Note: the PDK is modified. The flow below ran on ASAP7 with modified .lib files, in which the cells' delays, pin capacitances and power were randomly rescaled. The results are therefore not those of the original ASAP7. The other PDK files (.lef, .gds, wire RC) are unchanged.

--- config.mk ---
export PLATFORM = asap7
export DESIGN_NAME = plab4_net_router_output_ctrl
export DESIGN_NICKNAME = d
export VERILOG_FILES = /design/src/rtl/plab4_net_router_output_ctrl.sv
export SDC_FILE = /design/constraint.sdc
export NUM_CORES = 1
export LEC_CHECK = 0
export BUFFER_PORTS_ARGS = -buffer_cell BUFx2_ASAP7_75t_R
export CAP_MARGIN = 30
export CORE_AREA = 1 1 5.1 5.3
export CORNER = WC
export CTS_CLUSTER_DIAMETER = 25
export DETAILED_ROUTE_END_ITERATION = 8
export DIE_AREA = 0 0 6.1 6.3
export MAX_ROUTING_LAYER = M5
export PLACE_DENSITY = 0.55
export SETUP_SLACK_MARGIN = 50.0
export SYNTH_ARGS = -nofsm -noshare
export SYNTH_HDL_FRONTEND = slang
export SYNTH_SLANG_ARGS = --single-unit
export WC_NLDM_LIB_FILES = /design/modified/asap7sc7p5t_AO_RVT_SS_nldm_211120.lib /design/modified/asap7sc7p5t_INVBUF_RVT_SS_nldm_220122.lib /design/modified/asap7sc7p5t_OA_RVT_SS_nldm_211120.lib /design/modified/asap7sc7p5t_SIMPLE_RVT_SS_nldm_211120.lib /design/modified/asap7sc7p5t_SEQ_RVT_SS_nldm_220123.lib
--- constraint.sdc ---
# times in ps, capacitances in fF
create_clock -name clk -period 280 [get_ports clk]
set_clock_uncertainty 15 [all_clocks]
set_input_delay 28 -clock clk [delete_from_list [all_inputs] [get_ports clk]]
set_output_delay 28 -clock clk [all_outputs]
set_load 0.5 [all_outputs]
--- src/rtl/plab4_net_router_output_ctrl.sv ---
`default_nettype none
// +----------------------------------------------------------------------------+
// | Module   : plab4_net_router_output_ctrl                                    |
// | Purpose  : Ring-router output-port control: round-robin arbitration over   |
// |            three input ctrls plus a downstream credit counter.             |
// | Options  : PLAB4_NET_OUT_CTRL_STALL_CNT_EN adds a saturating stall counter. |
// | Revision : 1.0 - initial release                                           |
// +----------------------------------------------------------------------------+
module plab4_net_router_output_ctrl #(
    parameter int p_num_credits    = 3,
    parameter int p_num_free_nbits = 2
) (
    input  logic                        clk,
    input  logic                        reset,
    input  logic [2:0]                  reqs,
    output logic [2:0]                  grants,
    output logic                        out_val,
    input  logic                        out_rdy,
    output logic [1:0]                  xbar_sel,
    input  logic                        credit_return,
`ifdef PLAB4_NET_OUT_CTRL_STALL_CNT_EN
    output logic [15:0]                 stall_count,
`endif
    output logic [p_num_free_nbits-1:0] num_free
);

    localparam logic [p_num_free_nbits-1:0] C_CREDITS_MAX = p_num_free_nbits'(p_num_credits);
    localparam logic [p_num_free_nbits-1:0] C_CREDIT_ONE  = p_num_free_nbits'(1);
    localparam logic [p_num_free_nbits-1:0] C_CREDIT_ZERO = '0;

    logic [p_num_free_nbits-1:0] r_credits;
    logic [1:0]                  r_ptr;
    logic                        w_can_send;
    logic                        w_fire;
    logic                        w_found;
    int                          w_idx;

    assign w_can_send = out_rdy && (r_credits != C_CREDIT_ZERO);

    // Search starts at the pointer and wraps modulo 3; first requester wins.
    always_comb begin
        grants   = 3'b000;
        xbar_sel = 2'd0;
        w_found  = 1'b0;
        w_idx    = 0;
        if (w_can_send) begin
            for (int k = 0; k < 3; k++) begin
                w_idx = (int'(r_ptr) + k) % 3;
                if (!w_found && reqs[w_idx]) begin
                    grants[w_idx] = 1'b1;
                    xbar_sel      = 2'(w_idx);
                    w_found       = 1'b1;
                end
            end
        end
    end

    assign out_val  = |grants;
    assign w_fire   = out_val && out_rdy;
    assign num_free = r_credits;

    always_ff @(posedge clk) begin
        if (reset) begin
            r_ptr <= 2'd0;
        end else if (w_fire) begin
            r_ptr <= (xbar_sel == 2'd2) ? 2'd0 : xbar_sel + 2'd1;
        end
    end

    // A return arriving while already full is dropped rather than wrapping.
    always_ff @(posedge clk) begin
        if (reset) begin
            r_credits <= C_CREDITS_MAX;
        end else begin
            case ({w_fire, credit_return})
                2'b10:   r_credits <= r_credits - C_CREDIT_ONE;
                2'b01:   if (r_credits != C_CREDITS_MAX) r_credits <= r_credits + C_CREDIT_ONE;
                default: r_credits <= r_credits;
            endcase
        end
    end

`ifdef PLAB4_NET_OUT_CTRL_STALL_CNT_EN
    logic [15:0] r_stall_count;

    always_ff @(posedge clk) begin
        if (reset) begin
            r_stall_count <= 16'd0;
        end else if ((|reqs) && !w_fire && (r_stall_count != 16'hFFFF)) begin
            r_stall_count <= r_stall_count + 16'd1;
        end
    end

    assign stall_count = r_stall_count;
`endif

`ifndef SYNTHESIS
    always @(posedge clk) begin
        if (!reset && credit_return && !w_fire && (r_credits == C_CREDITS_MAX))
            $display("%m: error: credit_return with credits already full, value held");
    end
`endif

endmodule
`default_nettype wire

--- asap7_excerpts/config.mk ---
# Some lines of asap7/config.mk
# The design's config.mk overrides what is set with ?=.
export DONT_USE_CELLS          = *x1p*_ASAP7* *xp*_ASAP7*
export DONT_USE_CELLS          += SDF* ICG*
export IO_PLACER_H             ?= M4
export IO_PLACER_V             ?= M5
export PLACE_DENSITY ?= 0.60
export MIN_ROUTING_LAYER       ?= M2
export MIN_CLK_ROUTING_LAYER   ?= M4
export MAX_ROUTING_LAYER       ?= M7
--- asap7_excerpts/tech.lef ---
# Some lines of asap7/lef/asap7_tech_1x_201209.lef
LAYER M1
  TYPE ROUTING ;
  DIRECTION VERTICAL ;
  PITCH 0.036 ;
  WIDTH 0.018 ;
END M1
LAYER M2
  TYPE ROUTING ;
  DIRECTION HORIZONTAL ;
  WIDTH 0.018 ;
  PITCH 0.045 0.036 ;
END M2
LAYER M3
  TYPE ROUTING ;
  DIRECTION VERTICAL ;
  PITCH 0.036 ;
  WIDTH 0.018 ;
END M3
LAYER M4
  TYPE ROUTING ;
  DIRECTION HORIZONTAL ;
  PITCH 0.048 ;
  WIDTH 0.024 ;
END M4
LAYER M5
  TYPE ROUTING ;
  DIRECTION VERTICAL ;
  PITCH 0.048 ;
  WIDTH 0.024 ;
END M5
LAYER M6
  TYPE ROUTING ;
  DIRECTION HORIZONTAL ;
  PITCH 0.064 ;
  WIDTH 0.032 ;
END M6
LAYER M7
  TYPE ROUTING ;
  DIRECTION VERTICAL ;
  PITCH 0.064 ;
  WIDTH 0.032 ;
  TYPE ROUTING ;
  DIRECTION VERTICAL ;
END M7
# Some lines of asap7/lef/asap7sc7p5t_28_R_1x_220121a.lef
SITE asap7sc7p5t
  CLASS CORE ;
  SIZE 0.054 BY 0.270 ;
END asap7sc7p5t
--- asap7_excerpts/setRC.tcl ---
# Some lines of asap7/setRC.tcl
# Resistance in kohm and capacitance in fF, per um of wire. Final timing uses extracted values instead.
set_layer_rc -layer M2 -resistance 4.62311E-02 -capacitance 1.84542E-01
set_layer_rc -layer M3 -resistance 3.63251E-02 -capacitance 1.53955E-01
set_layer_rc -layer M4 -resistance 2.03083E-02 -capacitance 1.89434E-01
set_layer_rc -layer M5 -resistance 1.93005E-02 -capacitance 1.71593E-01
set_layer_rc -layer M6 -resistance 1.18619E-02 -capacitance 1.76146E-01
set_layer_rc -layer M7 -resistance 1.25311E-02 -capacitance 1.47030E-01
set_wire_rc -signal -resistance 3.23151E-02 -capacitance 1.73323E-01
set_wire_rc -clock -resistance 5.13971E-02 -capacitance 1.44549E-01
--- asap7_excerpts/modified/cells.lib ---
/* modified .lib: these are not the original PDK's values */
/* Excerpt of the modified library that the flow read. Cells: for some kinds of gate, the type with
   the most instances after synthesis (run 1). Some cells of the worst setup path after synthesis
   (run 1) are included. Some of that path's arcs have their delay table, with only the index points
   near the path's slews and loads. Of an arc's conditions, only those that set its delay on the
   path are kept. The other tables are samples, cut to their first index points. All files have the
   units and conditions of the first. Everything else is left out. */
/* /design/modified/asap7sc7p5t_AO_RVT_SS_nldm_211120.lib (modified) */
library (asap7sc7p5t_AO_RVT_SS_nldm_211120) {
  delay_model : table_lookup;
  capacitive_load_unit (1,ff);
  leakage_power_unit : "1pW";
  time_unit : "1ps";
  voltage_unit : "1V";
  nom_voltage : 0.63;
  lu_table_template (delay_template_7x7_x1) {
    variable_1 : input_net_transition;
    variable_2 : total_output_net_capacitance;
  }
  cell (AO221x1_ASAP7_75t_R) {
    area : 0.1458;
    leakage_power () {
      value : 2763.72;
    }
    pin (Y) {
      direction : output;
      function : "(A1 * A2) + (B1 * B2) + (C)";
      max_capacitance : 46.08;
      timing () {
        related_pin : "A1";
        timing_sense : positive_unate;
        timing_type : combinational;
        when : "(A2 * !B1 * !B2 * !C)";
        cell_rise (delay_template_7x7_x1) {
          index_1 ("10, 20");
          index_2 ("0.72, 1.44, 2.88");
          values ( \
            "24.1731, 27.8297, 34.19", \
            "26.1615, 29.8132, 36.1665" \
          );
        }
      }
    }
    pin (A1) {
      direction : input;
      capacitance : 0.410926;
    }
    pin (A2) {
      direction : input;
      capacitance : 0.380388;
    }
    pin (B1) {
      direction : input;
      capacitance : 0.454637;
    }
    pin (B2) {
      direction : input;
      capacitance : 0.423997;
    }
    pin (C) {
      direction : input;
      capacitance : 0.421021;
    }
  }
}
/* /design/modified/asap7sc7p5t_INVBUF_RVT_SS_nldm_220122.lib (modified) */
library (asap7sc7p5t_INVBUF_RVT_SS_nldm_211120) {
  lu_table_template (delay_template_7x7_x1) {
    variable_1 : input_net_transition;
    variable_2 : total_output_net_capacitance;
  }
  power_lut_template (power_template_7x7_x1) {
    variable_1 : input_transition_time;
    variable_2 : total_output_net_capacitance;
  }
  cell (BUFx2_ASAP7_75t_R) {
    area : 0.0729;
    leakage_power () {
      value : 2338.52;
    }
    pin (Y) {
      direction : output;
      function : "A";
      max_capacitance : 92.16;
      internal_power () {
        related_pin : "A";
        rise_power (power_template_7x7_x1) {
          index_1 ("5, 10");
          index_2 ("1.44, 2.88, 5.76");
          values ( \
            "0.143781, 0.15033, 0.155455", \
            "0.141793, 0.148122, 0.153302" \
          );
        }
      }
    }
    pin (A) {
      direction : input;
      capacitance : 0.39507;
    }
  }
  cell (BUFx6f_ASAP7_75t_R) {
    area : 0.1458;
    pin (Y) {
      direction : output;
      function : "A";
      max_capacitance : 184.32;
      timing () {
        related_pin : "A";
        timing_sense : positive_unate;
        timing_type : combinational;
        cell_rise (delay_template_7x7_x1) {
          index_1 ("10, 20");
          index_2 ("2.88, 5.76");
          values ( \
            "12.7882, 14.984", \
            "14.8715, 17.0125" \
          );
        }
      }
    }
    pin (A) {
      direction : input;
      capacitance : 0.873007;
    }
  }
  cell (INVx1_ASAP7_75t_R) {
    area : 0.04374;
    leakage_power () {
      value : 1675.96;
    }
    pin (Y) {
      direction : output;
      function : "!A";
      max_capacitance : 46.08;
      timing () {
        related_pin : "A";
        timing_sense : negative_unate;
        timing_type : combinational;
        cell_rise (delay_template_7x7_x1) {
          index_1 ("5, 10");
          index_2 ("0.72, 1.44");
          values ( \
            "9.33987, 13.7459", \
            "11.0032, 15.4396" \
          );
        }
      }
    }
    pin (A) {
      direction : input;
      capacitance : 0.613492;
    }
  }
}
/* /design/modified/asap7sc7p5t_OA_RVT_SS_nldm_211120.lib (modified) */
library (asap7sc7p5t_OA_RVT_SS_nldm_211120) {
  lu_table_template (delay_template_7x7_x1) {
    variable_1 : input_net_transition;
    variable_2 : total_output_net_capacitance;
  }
  power_lut_template (power_template_7x7_x1) {
    variable_1 : input_transition_time;
    variable_2 : total_output_net_capacitance;
  }
  cell (OA21x2_ASAP7_75t_R) {
    area : 0.10206;
    leakage_power () {
      value : 4043;
    }
    pin (Y) {
      direction : output;
      function : "(A1 * B) + (A2 * B)";
      max_capacitance : 92.16;
      timing () {
        related_pin : "A1";
        timing_sense : positive_unate;
        timing_type : combinational;
        cell_rise (delay_template_7x7_x1) {
          index_1 ("5, 10, 20");
          index_2 ("1.44, 2.88");
          values ( \
            "21.7421, 25.9196", \
            "22.8444, 27.0278", \
            "25.3301, 29.4935" \
          );
        }
      }
      internal_power () {
        related_pin : "B";
        when : "(!A1 * A2)";
        rise_power (power_template_7x7_x1) {
          index_1 ("5, 10");
          index_2 ("1.44, 2.88, 5.76");
          values ( \
            "0.169314, 0.176752, 0.183682", \
            "0.166945, 0.174121, 0.18117" \
          );
        }
      }
    }
    pin (A1) {
      direction : input;
      capacitance : 0.502745;
    }
    pin (A2) {
      direction : input;
      capacitance : 0.532066;
    }
    pin (B) {
      direction : input;
      capacitance : 0.520976;
    }
  }
}
/* /design/modified/asap7sc7p5t_SIMPLE_RVT_SS_nldm_211120.lib (modified) */
library (asap7sc7p5t_SIMPLE_RVT_SS_nldm_211120) {
  lu_table_template (delay_template_7x7_x1) {
    variable_1 : input_net_transition;
    variable_2 : total_output_net_capacitance;
  }
  cell (AND2x2_ASAP7_75t_R) {
    area : 0.08748;
    leakage_power () {
      value : 2777.91;
    }
    pin (Y) {
      direction : output;
      function : "(A * B)";
      max_capacitance : 92.16;
    }
    pin (A) {
      direction : input;
      capacitance : 0.344572;
    }
    pin (B) {
      direction : input;
      capacitance : 0.377599;
    }
  }
  cell (AND3x1_ASAP7_75t_R) {
    area : 0.08748;
    pin (Y) {
      direction : output;
      function : "(A * B * C)";
      max_capacitance : 46.08;
      timing () {
        related_pin : "B";
        timing_sense : positive_unate;
        timing_type : combinational;
        cell_rise (delay_template_7x7_x1) {
          index_1 ("20, 40, 80");
          index_2 ("0.72, 1.44, 2.88");
          values ( \
            "22.7905, 26.374, 32.6295", \
            "25.6683, 29.2324, 35.478", \
            "30.3312, 34.0457, 40.4355" \
          );
        }
      }
    }
    pin (A) {
      direction : input;
      capacitance : 0.422474;
    }
    pin (B) {
      direction : input;
      capacitance : 0.393572;
    }
    pin (C) {
      direction : input;
      capacitance : 0.392964;
    }
  }
  cell (NAND2x1_ASAP7_75t_R) {
    area : 0.08748;
    leakage_power () {
      value : 1162.69;
    }
    pin (Y) {
      direction : output;
      function : "(!A) + (!B)";
      max_capacitance : 46.08;
      timing () {
        related_pin : "A";
        timing_sense : negative_unate;
        timing_type : combinational;
        cell_rise (delay_template_7x7_x1) {
          index_1 ("40, 80");
          index_2 ("0.72, 1.44");
          values ( \
            "21.9083, 26.3597", \
            "29.5806, 35.6561" \
          );
        }
      }
    }
    pin (A) {
      direction : input;
      capacitance : 0.749168;
    }
    pin (B) {
      direction : input;
      capacitance : 0.7488;
    }
  }
  cell (NOR2x1_ASAP7_75t_R) {
    area : 0.08748;
    leakage_power () {
      value : 2109.95;
    }
    pin (Y) {
      direction : output;
      function : "(!A * !B)";
      max_capacitance : 46.08;
      timing () {
        related_pin : "A";
        timing_sense : negative_unate;
        timing_type : combinational;
        cell_rise (delay_template_7x7_x1) {
          index_1 ("5, 10, 20");
          index_2 ("0.72, 1.44, 2.88");
          values ( \
            "8.64571, 11.5288, 17.232", \
            "9.65762, 12.5621, 18.2887", \
            "11.4094, 14.3355, 20.097" \
          );
        }
      }
    }
    pin (A) {
      direction : input;
      capacitance : 0.846185;
    }
    pin (B) {
      direction : input;
      capacitance : 0.860089;
    }
  }
  cell (OR3x1_ASAP7_75t_R) {
    area : 0.08748;
    leakage_power () {
      value : 2812.07;
    }
    pin (Y) {
      direction : output;
      function : "(A) + (B) + (C)";
      max_capacitance : 46.08;
      timing () {
        related_pin : "C";
        timing_sense : positive_unate;
        timing_type : combinational;
        cell_rise (delay_template_7x7_x1) {
          index_1 ("5, 10");
          index_2 ("0.72, 1.44");
          values ( \
            "18.5446, 23.0748", \
            "20.3155, 24.8233" \
          );
        }
      }
    }
    pin (A) {
      direction : input;
      capacitance : 0.58213;
    }
    pin (B) {
      direction : input;
      capacitance : 0.541557;
    }
    pin (C) {
      direction : input;
      capacitance : 0.542109;
    }
  }
  cell (XNOR2x2_ASAP7_75t_R) {
    area : 0.16038;
    leakage_power () {
      value : 4395.15;
    }
    pin (Y) {
      direction : output;
      function : "(A * B) + (!A * !B)";
      max_capacitance : 92.16;
      timing () {
        related_pin : "A";
        timing_sense : positive_unate;
        timing_type : combinational;
        when : "B";
        cell_rise (delay_template_7x7_x1) {
          index_1 ("5, 10, 20");
          index_2 ("1.44, 2.88");
          values ( \
            "18.3688, 21.7587", \
            "19.1311, 22.5222", \
            "20.6335, 24.0185" \
          );
        }
      }
    }
    pin (A) {
      direction : input;
      capacitance : 0.667621;
    }
    pin (B) {
      direction : input;
      capacitance : 0.635505;
    }
  }
}
/* /design/modified/asap7sc7p5t_SEQ_RVT_SS_nldm_220123.lib (modified) */
library (asap7sc7p5t_SEQ_RVT_SS_nldm_220123) {
  lu_table_template (delay_template_7x7) {
    variable_1 : input_net_transition;
    variable_2 : total_output_net_capacitance;
  }
  power_lut_template (passive_power_template_7x1) {
    variable_1 : input_transition_time;
  }
  cell (DFFHQNx1_ASAP7_75t_R) {
    area : 0.2916;
    leakage_power () {
      value : 5131.63;
    }
    pin (QN) {
      direction : output;
      function : "IQN";
      max_capacitance : 46.08;
      timing () {
        related_pin : "CLK";
        timing_sense : non_unate;
        timing_type : rising_edge;
        cell_fall (delay_template_7x7) {
          index_1 ("5, 10, 20");
          index_2 ("2.88, 5.76");
          values ( \
            "67.7471, 82.0267", \
            "69.1133, 83.397", \
            "71.8203, 86.1098" \
          );
        }
      }
    }
    pin (CLK) {
      direction : input;
      capacitance : 0.495768;
      internal_power () {
        when : "(!D * !QN)";
        fall_power (passive_power_template_7x1) {
          index_1 ("5, 10, 20");
          values ( \
            "0.397146, 0.395295, 0.39169" \
          );
        }
      }
    }
    pin (D) {
      direction : input;
      capacitance : 0.582446;
    }
    ff (IQN,IQNN) {
      clocked_on : "CLK";
      next_state : "!D";
    }
  }
}
Results with the modified .lib:
* Cells and area after synthesis (run 1), for the excerpt's cell types
** Cells by type
- INVx1 :: number 8, area 0.350 um^2
- OA21x2 :: number 6, area 0.612 um^2
- BUFx2 :: number 6, area 0.437 um^2
- DFFHQNx1 :: number 4, area 1.166 um^2
- OR3x1 :: number 4, area 0.350 um^2
- BUFx6f :: number 3, area 0.437 um^2
- NOR2x1 :: number 3, area 0.262 um^2
- AND2x2 :: number 2, area 0.175 um^2
- AND3x1 :: number 2, area 0.175 um^2
- XNOR2x2 :: number 1, area 0.160 um^2
- AO221x1 :: number 1, area 0.146 um^2
- NAND2x1 :: number 1, area 0.087 um^2
- other types (6) :: number 7, area 0.948 um^2
- all cells :: number 48, area 5.307 um^2

* Cell delays on the worst setup path before layout (run 1)
OpenSTA, ideal clock, no wires.
** Launch
- Path kind :: register -> register
- Clock arrival at the launching flip-flop :: 0.0 ps
** Arcs
- DFFHQNx1 :: timing arc CLK to QN, edge in and out rise to fall, slew at the input 0.0 ps, load capacitance 3.12 fF, cell delay 67.6 ps, output arrival 67.6 ps
- NAND2x1 :: timing arc A to Y, edge in and out fall to rise, slew at the input 42.9 ps, load capacitance 1.16 fF, cell delay 25.3 ps, output arrival 92.8 ps
- AND3x1 :: timing arc B to Y, edge in and out rise to rise, slew at the input 27.4 ps, load capacitance 0.87 fF, cell delay 24.6 ps, output arrival 117.4 ps
- BUFx6f :: timing arc A to Y, edge in and out rise to rise, slew at the input 13.6 ps, load capacitance 3.06 fF, cell delay 13.7 ps, output arrival 131.1 ps
- OR3x1 :: timing arc C to Y, edge in and out rise to rise, slew at the input 7.8 ps, load capacitance 0.41 fF, cell delay 17.6 ps, output arrival 148.7 ps
- AO221x1 :: timing arc A1 to Y, edge in and out rise to rise, slew at the input 10.7 ps, load capacitance 0.87 fF, cell delay 25.1 ps, output arrival 173.8 ps
- BUFx6f :: timing arc A to Y, edge in and out rise to rise, slew at the input 14.6 ps, load capacitance 0.58 fF, cell delay 12.0 ps, output arrival 185.8 ps
** End of the path
- Arrival :: 185.8 ps
- Data required time :: 245.6 ps
- Slack :: 59.8 ps

Results with the modified .lib:
==> flow_summary.json, run 1 <==
{
  "outcome": "finished, final reports clean",
  "grt_pass1_vias": 432,
  "worst_pin_slew_ps": 41.6,
  "cp.arrival_ps": 184,
  "finalCritPeriodShare": 0.811,
  "grt_use_total": 0.0478,
  "rows": 15,
  "diodes": 0,
  "fin_nets": 74,
  "synth_ff_type": "DFFHQNx1",
  "power_density_nw_per_um2": 5720,
  "final_core_util": 0.450,
  "grt.overflow.total": 0,
  "finalMaxSlewViolations": 0,
  "synth-seq-cells": 4,
  "dr.pass1.iters": 2,
  "drc": 0,
  "io_buffers": 14,
  "cp.required_ps": 237,
  "ctsHoldBuffers": 0,
  "worstSkewPairLatency_ps": 27,
  "crit_path_start_kind": "register",
  "fmax_mhz": 4400,
  "synthCells": 48,
  "start_util": 0.324,
  "hold_viol_final": 0,
  "vias": 446,
  "vias_per_cell": 4.69,
  "postSynthAreaPerCell_sq_um": 0.111,
  "clk_pin_slew_ps": 10,
  "yosysWarnings": 1,
  "numCtsBuffers": 3,
  "clock-root-buffer": "BUFx2",
  "synth.distinct_cells": 18,
  "die_h_um": 6.30,
  "yosys-top-cells-area": "DFFHQNx1 22%, OA21x2 12%, BUFx2 8.2%",
  "min_period_ps": 227,
  "drt-total-wl_um": 101,
  "syn2layout_area_growth_pct": 39.0,
  "end_kind": "output pin",
  "rsz0062_at_grt": "true",
  "ys_seq_area_frac": 0.220,
  "dp_slack_ps": 58.9,
  "clk_path_buf_depth": 2,
  "drt-initial-drc-count": 7,
  "grt_pass1_wl_um": 172,
  "cts_tree": "built",
  "die_width_um": 6.10,
  "die_area_sq_um": 38.4,
  "vdd_drop_max_mv": 0.999,
  "drtAntennaViolNets": 0,
  "worstHoldPathType": "input pin to register",
  "h-tree-depth": 1,
  "synth_nets": 55,
  "nFillCells": 97,
  "fin_tns_setup_ps": 0,
  "place_congestion": 0.476,
  "setup_violations": 0,
  "setup_slack_ps": 52.9,
  "wl_per_cell_um": 1.06,
  "core_area_sq_um": 16.4,
  "cts_num_sinks": 4,
  "grt_max_degree": 7,
  "synth_commonest_cells": "8 x INVx1, 6 x BUFx2, 6 x OA21x2, 4 x DFFHQNx1, 4 x OR3x1",
  "drive_gt1_frac": 0.615,
  "synth_area_sq_um": 5.31,
  "drv_cap": 0,
  "path_class": "register to output pin",
  "slew_headroom": 0.870,
  "cp_max_fo": 6,
  "yosysMostFrequentCell": "INVx1",
  "p_leak_uw": 0.139,
  "synth_top_area_share": 0.220,
  "hpwl_um": 78.2,
  "async_flop_share": 0,
  "ios": 15,
  "synth_largest_area_cell": "DFFHQNx1"
}
[cell usage in the layout (no fill, tap or decap), drive strengths merged]
master / netlist / layout
OAI22: 1 / 1
DFFHQN: 4 / 4
BUF: 9 / 26
AND2: 2 / 2
AND4: 2 / 2
AO221: 1 / 1
OA211: 1 / 1
INV: 8 / 8
OR3: 4 / 4
NAND2: 1 / 1
XNOR2: 1 / 1
OA21: 6 / 6
OA221: 1 / 1
OAI21: 2 / 2
NOR2: 3 / 3
AND3: 2 / 2
[cell families (layout without fill, tap and decap cells)]
family,count (synthesis),count (layout),share of synthesized area
AO/OA/AOI/OAI,12,12,0.280
XOR/XNOR,1,1,0.0302
buffers and inverters,17,34,0.231
flip-flops,4,4,0.220
AND/OR/NAND/NOR,14,14,0.239
[report_power, final]
part / leakage, uW / total, uW / internal [uW] / switching, uW
Combinational: 0.116 / 14.2 / 8.48 / 5.60
Clock: 0.00351 / 14.7 / 8.92 / 5.77
Sequential: 0.0196 / 13.3 / 12.9 / 0.424
Total: 0.139 / 42.2 / 30.3 / 11.8
[layer usage]
| layer | up-vias | GRT usage | wire length [um] |
|---|---|---|---|
| M1 | 189 | - | - |
| M4 | 14 | 0.0183 | 8 |
| M7 | - | - | 0 |
| M3 | 26 | 0.0610 | 45 |
| M5 | 0 | 0.0272 | 8 |
| M2 | 217 | 0.0767 | 38 |
| M6 | 0 | - | 0 |
[sequential cells by signal (all words and copies together), names as in the netlist]
register / flops
num_free: 2
r_ptr: 2
[stage by stage]
stage	total power, uW	cell area, sq um	hold slack [ps]	std cells
final	42.2	7.38	6.26	95
after global placement	25.3	6.42	35.6	84
after detailed placement	25.4	6.42	35.7	84
after floorplan	24.0	5.31	24.5	48
after CTS	41.6	7.10	6.05	92
after global routing	44.2	7.38	5.08	95
[path summary, 6_finish.rpt]
path / startpoint / depth (start not counted) / slack, ps / to
max: r_ptr[1] / 6 / 53 / xbar_sel[1]
min: reset / 2 / 6 / num_free[0]
max reg2reg: num_free[0] / 5 / 80 / r_ptr[1]
min reg2reg: num_free[1] / 3 / 70 / num_free[1]
[worst max-delay path: stages, from the launching register on]
cell and delay [ps]:
DFFHQNx1 51, BUFx3 19, INVx2 10, OA21x2 27, OAI22x1 13, AND3x1 23, BUFx2 14
[repair_timing]
item                                    in CTS  in global routing
resized for setup                            2                  1
endpoints found under the setup margin       5                  5
pin swaps                                    1                  4
setup buffers                                5                  3
endpoints found under the hold margin        0                  0
[area by class of cell]
type                            instances  area, sq um  share of cell area
Multi-Input combinational cell         27         2.92               0.395
Timing Repair Buffer                   23         1.82               0.247
Sequential cell                         4         1.17               0.158
Tap cell                               30        0.875               0.119
Inverter                                8        0.379              0.0514
Clock buffer                            3        0.219              0.0296
Note: power is estimated with default switching activity, not from simulation.
==> run 2: changes to the inputs <==
- ABC_AREA: not set -> 1
- CORE_AREA: 1 1 5.1 5.3 -> not set
- CORE_MARGIN: not set -> 1
- CORE_UTILIZATION: not set -> 54
- DIE_AREA: 0 0 6.1 6.3 -> not set
- PLACE_DENSITY: 0.55 -> 0.78
- clock period: 280 -> 230 ps (I/O delays scaled with it)
Results with the modified .lib:
==> flow_summary.json, run 2 <==
{
  "outcome": "complete, but fails checks",
  "dp.cells": 138,
  "drc": 0,
  "setup_violations": 10,
  "die_area_sq_um": 38.3,
  "io_buffers": 14,
  "grt_max_degree": 8,
  "syn2layout_area_growth_pct": 67.5,
  "hp-start": "reset",
  "r2r_cells": 14,
  "dp_slack_ps": -53.1,
  "die_width_um": 6.19,
  "diodes": 0,
  "cp_max_fo": 5,
  "synth_area_sq_um": 9.48,
  "whs_ps": 15.0,
  "worst_pin_slew_ps": 62.5,
  "fin_nets": 134,
  "ys_seq_area_frac": 0.123,
  "cts_num_sinks": 4,
  "synth_largest_area_cell": "DFFHQNx1",
  "final_common_cell": "BUFx3",
  "rows": 15,
  "vias": 888,
  "yosys-top-cells-area": "DFFHQNx1 12%, AOI21x1 11%, NOR3x1 6.8%",
  "drtAntennaViolNets": 0,
  "clk_pin_slew_ps": 9,
  "crit_slowest_cell": "DFFHQNx1",
  "place_congestion": 0.550,
  "ios": 15,
  "drt-initial-drc-count": 7,
  "timing.rr.start": "r_ptr[0]",
  "h-tree-depth": 1,
  "holdPathStages": 4,
  "worstSkewPairLatency_ps": 28,
  "worstHoldPathType": "input pin to register",
  "slew_headroom": 0.805,
  "clock-root-buffer": "BUFx2",
  "die_h_um": 6.19,
  "finalMaxSlewViolations": 0,
  "crit_path_start_kind": "register",
  "yosysMostFrequentCell": "AOI21x1",
  "fin_cells": 155,
  "drt-total-wl_um": 302,
  "synth_nets": 82,
  "grt_pass1_vias": 870,
  "p_leak_uw": 0.355,
  "synth_ff_type": "DFFHQNx1",
  "vdd_drop_max_mv": 4.35,
  "power_density_nw_per_um2": 12500,
  "grt_use_total": 0.130,
  "postSynthAreaPerCell_sq_um": 0.126,
  "hpwl_um": 167,
  "cp.arrival_ps": 289,
  "wl_per_cell_um": 1.95,
  "rrSetupSlack_ps": -62,
  "min_period_ps": 292,
  "dr.pass1.iters": 4,
  "min_to": "num_free[0]",
  "hold_viol_final": 0,
  "synth_top_area_share": 0.123,
  "yosysWarnings": 1,
  "clk_path_buf_depth": 2,
  "core_area_sq_um": 16.8,
  "rsz0062_at_grt": "true",
  "synth_commonest_cells": "9 x AOI21x1, 8 x INVx1, 6 x NAND2x1",
  "async_flop_share": 0,
  "final_cell_mix": "31 x BUFx3, 14 x BUFx6f, 12 x BUFx2",
  "end_kind": "register",
  "path_buf_inv": 5,
  "synth-seq-cells": 4,
  "grt.overflow.total": 0,
  "fmax_mhz": 3420,
  "synth.distinct_cells": 23,
  "grt_pass1_wl_um": 427,
  "crit_family": "simple AND/OR/NAND/NOR gates",
  "crit_chain": "BUFx6f -> BUFx6f -> NOR3x2 -> NOR2x2 -> NAND2x2 -> NOR2x2 -> AOI21x1 -> AOI21x1 -> BUFx6f -> NOR3x1 -> BUFx3 -> BUFx3 -> OAI21x1 -> NAND2x1",
  "path_class": "register to register",
  "synthCells": 75,
  "cp.required_ps": 227,
  "drv_cap": 0,
  "setup_slack_ps": -62.0,
  "reg2reg_to": "num_free[0]",
  "violations": "setup timing",
  "cpMostUsedCell": "BUFx6f",
  "drive_gt1_frac": 0.696,
  "numCtsBuffers": 3,
  "nFillCells": 41,
  "start_util": 0.563,
  "vias_per_cell": 5.73,
  "slowest_delay_ps": 62,
  "finalCritPeriodShare": 1.27,
  "cts_tree": "built"
}
[run 2: changes by cell type after synthesis, moves of 4 or more]
cell     before  now
AOI21x1       0    9
NAND2x1       1    6
NAND2x2       0    4
NOR3x1        0    4
OA21x2        6    0
OR3x1         4    0
[run 2: through the flow]
step / util / TNS [ps] / total power, uW / instance area [sq um]
2_1_floorplan: - / -162 / 105 / 9.42
3_3_place_gp: 0.765 / -198 / 139 / 12.9
3_5_place_dp: 0.765 / -234 / 141 / 12.9
6_report: 0.943 / -533 / 199 / 15.9
5_1_grt: 0.943 / -598 / 205 / 15.9
4_1_cts: 0.894 / -410 / 182 / 15.0
[run 2: cells by family (layout without fill, tap and decap cells)]
group | Yosys count | in the layout | share of synthesized area
buffers and inverters | 21 | 71 | 0.178
AOI/OAI and AO/OA | 17 | 17 | 0.218
xor gates and xnor gates | 3 | 3 | 0.0523
and+or+nand+nor | 30 | 30 | 0.428
DFF | 4 | 4 | 0.123
[run 2: metal layers]
layer / wire, um / share of wire / global-route usage / vias to the layer above
M2: 94 / 0.31 / 0.196 / 481
M6: 0 / 0 / - / 0
M5: 13 / 0.043 / 0.0396 / 0
M1: - / - / - / 336
M7: 0 / 0 / - / -
M3: 165 / 0.55 / 0.220 / 52
M4: 29 / 0.096 / 0.0281 / 19
[run 2: worst max path at each step]
stage | startpoint | end | slack [ps] | cells past startpoint
4_1_cts | r_ptr[0] | out_val | -52 | 10
6_report | r_ptr[0] | num_free[0] | -62 | 14
3_3_place_gp | r_ptr[1] | num_free[1] | -48 | 11
3_5_place_dp | r_ptr[0] | num_free[1] | -53 | 13
2_1_floorplan | r_ptr[0] | num_free[1] | -49 | 12
5_1_grt | r_ptr[0] | num_free[1] | -69 | 14
[run 2: report_power, final]
part           switching, uW  leakage [uW]  internal [uW]
sequential              2.50        0.0196           20.8
clock                   7.01       0.00351           10.8
combinational           73.2         0.332           84.5
total                   82.7         0.355            116
[run 2: timing repair]
action / CTS / global route
setup buffers: 7 / 6
cloned: 0 / 0
resized for setup: 22 / 6
hold endpoints to repair: 1 / 0
hold buffers: 1 / 0
setup endpoints to repair: 10 / 11
pin swaps: 15 / 18
[run 2: area by class of cell]
class                   instances  area [sq um]  area share
inverters                      14         0.860      0.0542
clock buffers                   3         0.219      0.0138
multi-input cells              50          7.35       0.463
repair buffers                 54          5.41       0.341
well taps                      30         0.875      0.0551
flip-flops and latches          4          1.17      0.0735
[run 2: worst min-delay path, cell delays in order]
cell,delay [ps]
BUFx2,13
BUFx2,17
AOI21x1,7
NAND2x1,9
==> run 3: changes to the inputs <==
- clock period: 230 -> 280 ps (I/O delays scaled with it)
Results with the modified .lib:
==> flow_summary.json, run 3 (synthesis results as in run 2) <==
{
  "power.total_uw": 152,
  "critPathLaunch": "r_ptr[1]",
  "drtAntennaViolNets": 0,
  "r2r_cells": 11,
  "start_util": 0.563,
  "outcome": "complete, but fails checks",
  "rrSetupSlack_ps": 0.6,
  "worstHoldPathType": "input pin to register",
  "diodes": 0,
  "min_period_ps": 282,
  "die_width_um": 6.19,
  "vdd_drop_max_mv": 3.21,
  "core_area_sq_um": 16.8,
  "power_density_nw_per_um2": 10300,
  "hold_viol_final": 0,
  "dpl-instance-area_sq_um": 12.0,
  "cts_tree": "built",
  "final_cell_mix": "22 x BUFx3, 11 x BUFx2, 11 x BUFx6f",
  "pwr-share-seq": 0.127,
  "vias_per_cell": 5.53,
  "setup_violations": 1,
  "rows": 15,
  "final_common_cell": "BUFx3",
  "finalCritPeriodShare": 1.01,
  "ctsHoldBuffers": 0,
  "ios": 15,
  "power.switching_uw": 62.2,
  "clock-root-buffer": "BUFx2",
  "combPwrFrac": 0.779,
  "path_class": "register to output pin",
  "numCtsBuffers": 3,
  "die_area_sq_um": 38.3,
  "cts_num_sinks": 4,
  "grt_pass1_wl_um": 342,
  "swShare": 0.408,
  "clk_pin_slew_ps": 10,
  "rsz0062_at_grt": "true",
  "grt.overflow.total": 0,
  "crit_path_start_kind": "register",
  "drt-total-wl_um": 212,
  "syn2layout_area_growth_pct": 55.8,
  "die_h_um": 6.19,
  "timing.rr.start": "r_ptr[1]",
  "grt_max_degree": 9,
  "finalMaxSlewViolations": 0,
  "place_congestion": 0.541,
  "wl_per_cell_um": 1.47,
  "whs_ps": 5.51,
  "grt_pass1_vias": 808,
  "worstSkewPairLatency_ps": 27,
  "drc": 0,
  "p_clk_frac": 0.094,
  "cp.arrival_ps": 239,
  "design_area_sq_um": 14.8,
  "holdPathStages": 3,
  "drt-initial-drc-count": 19,
  "violations": "setup timing",
  "internal_power_uw": 89.8,
  "dr.pass1.iters": 2,
  "fin_nets": 123,
  "setup_slack_ps": -1.75,
  "hpwl_um": 145,
  "drive_gt1_frac": 0.684,
  "end_kind": "output pin",
  "min_to": "num_free[1]",
  "fmax_mhz": 3550,
  "slew_headroom": 0.802,
  "io_buffers": 14,
  "cp.required_ps": 237,
  "vias": 796,
  "grt_use_total": 0.0965,
  "hp-start": "reset",
  "worst_pin_slew_ps": 63.3,
  "reg2reg_to": "num_free[0]",
  "h-tree-depth": 1,
  "p_leak_uw": 0.321,
  "drv_cap": 0,
  "cp_max_fo": 8,
  "clk_path_buf_depth": 2
}
[run 3: cell types whose count changed in the layout (fill, tap and decap cells not counted), sizes merged]
cell  delta
BUF     -11
[run 3: stage by stage]
stage	utilization	setup slack, ps	instances	TNS [ps]
final	0.877	-1.75	144	-1.75
after global routing	0.877	-9.82	144	-29.7
after CTS	0.855	2.10	144	0
after detailed placement	0.713	-4.89	128	-8.28
after global placement	0.713	-0.902	128	-0.902
after floorplan	-	1.02	75	0
[run 3: repair_timing]
item / in CTS / in global routing
gates resized for setup: 18 / 10
pin swaps: 17 / 7
endpoints found under the setup margin: 10 / 10
setup buffers: 13 / 0
[run 3: how the worst max path moves through the flow]
| stage | endpoint | slack, ps |
|---|---|---|
| after floorplan | num_free[1] | 1 |
| after global placement | num_free[1] | -0.9 |
| after detailed placement | num_free[1] | -5 |
| after CTS | out_val | 2 |
| after global routing | out_val | -10 |
| final | out_val | -2 |
[run 3: layer usage]
metal	up-vias	global-route usage	routed length [um]
M3	39	0.163	114
M7	-	-	0
M2	434	0.154	71
M1	313	-	-
M6	0	-	0
M5	0	0.0288	10
M4	10	0.0105	16
[run 3: layout make-up]
cell class	count	area, sq um
Inverter	14	0.889
Timing Repair Buffer	43	4.34
Tap cell	30	0.875
Fill cell	59	2.07
Clock buffer	3	0.219
Multi-Input combinational cell	50	7.28
Sequential cell	4	1.17
[run 3: critical path: stages, from the launching register on]
cell and delay [ps]:
DFFHQNx1 55, BUFx6f 21, INVx8 12, AND5x1 43, INVx1 18, AOI21x1 18, NOR2x2 15, NAND2x2 14
BUFx3 13
[run 3: power by group through the flow]
stage / logic [uW] / registers, uW / clock network [uW]
2_1_floorplan: 67.2 / 18.9 / 0
3_3_place_gp: 88.5 / 19.5 / 0
3_5_place_dp: 89.9 / 19.6 / 0
4_1_cts: 113 / 19.4 / 14.3
5_1_grt: 123 / 19.6 / 15.2
6_report: 119 / 19.4 / 14.2
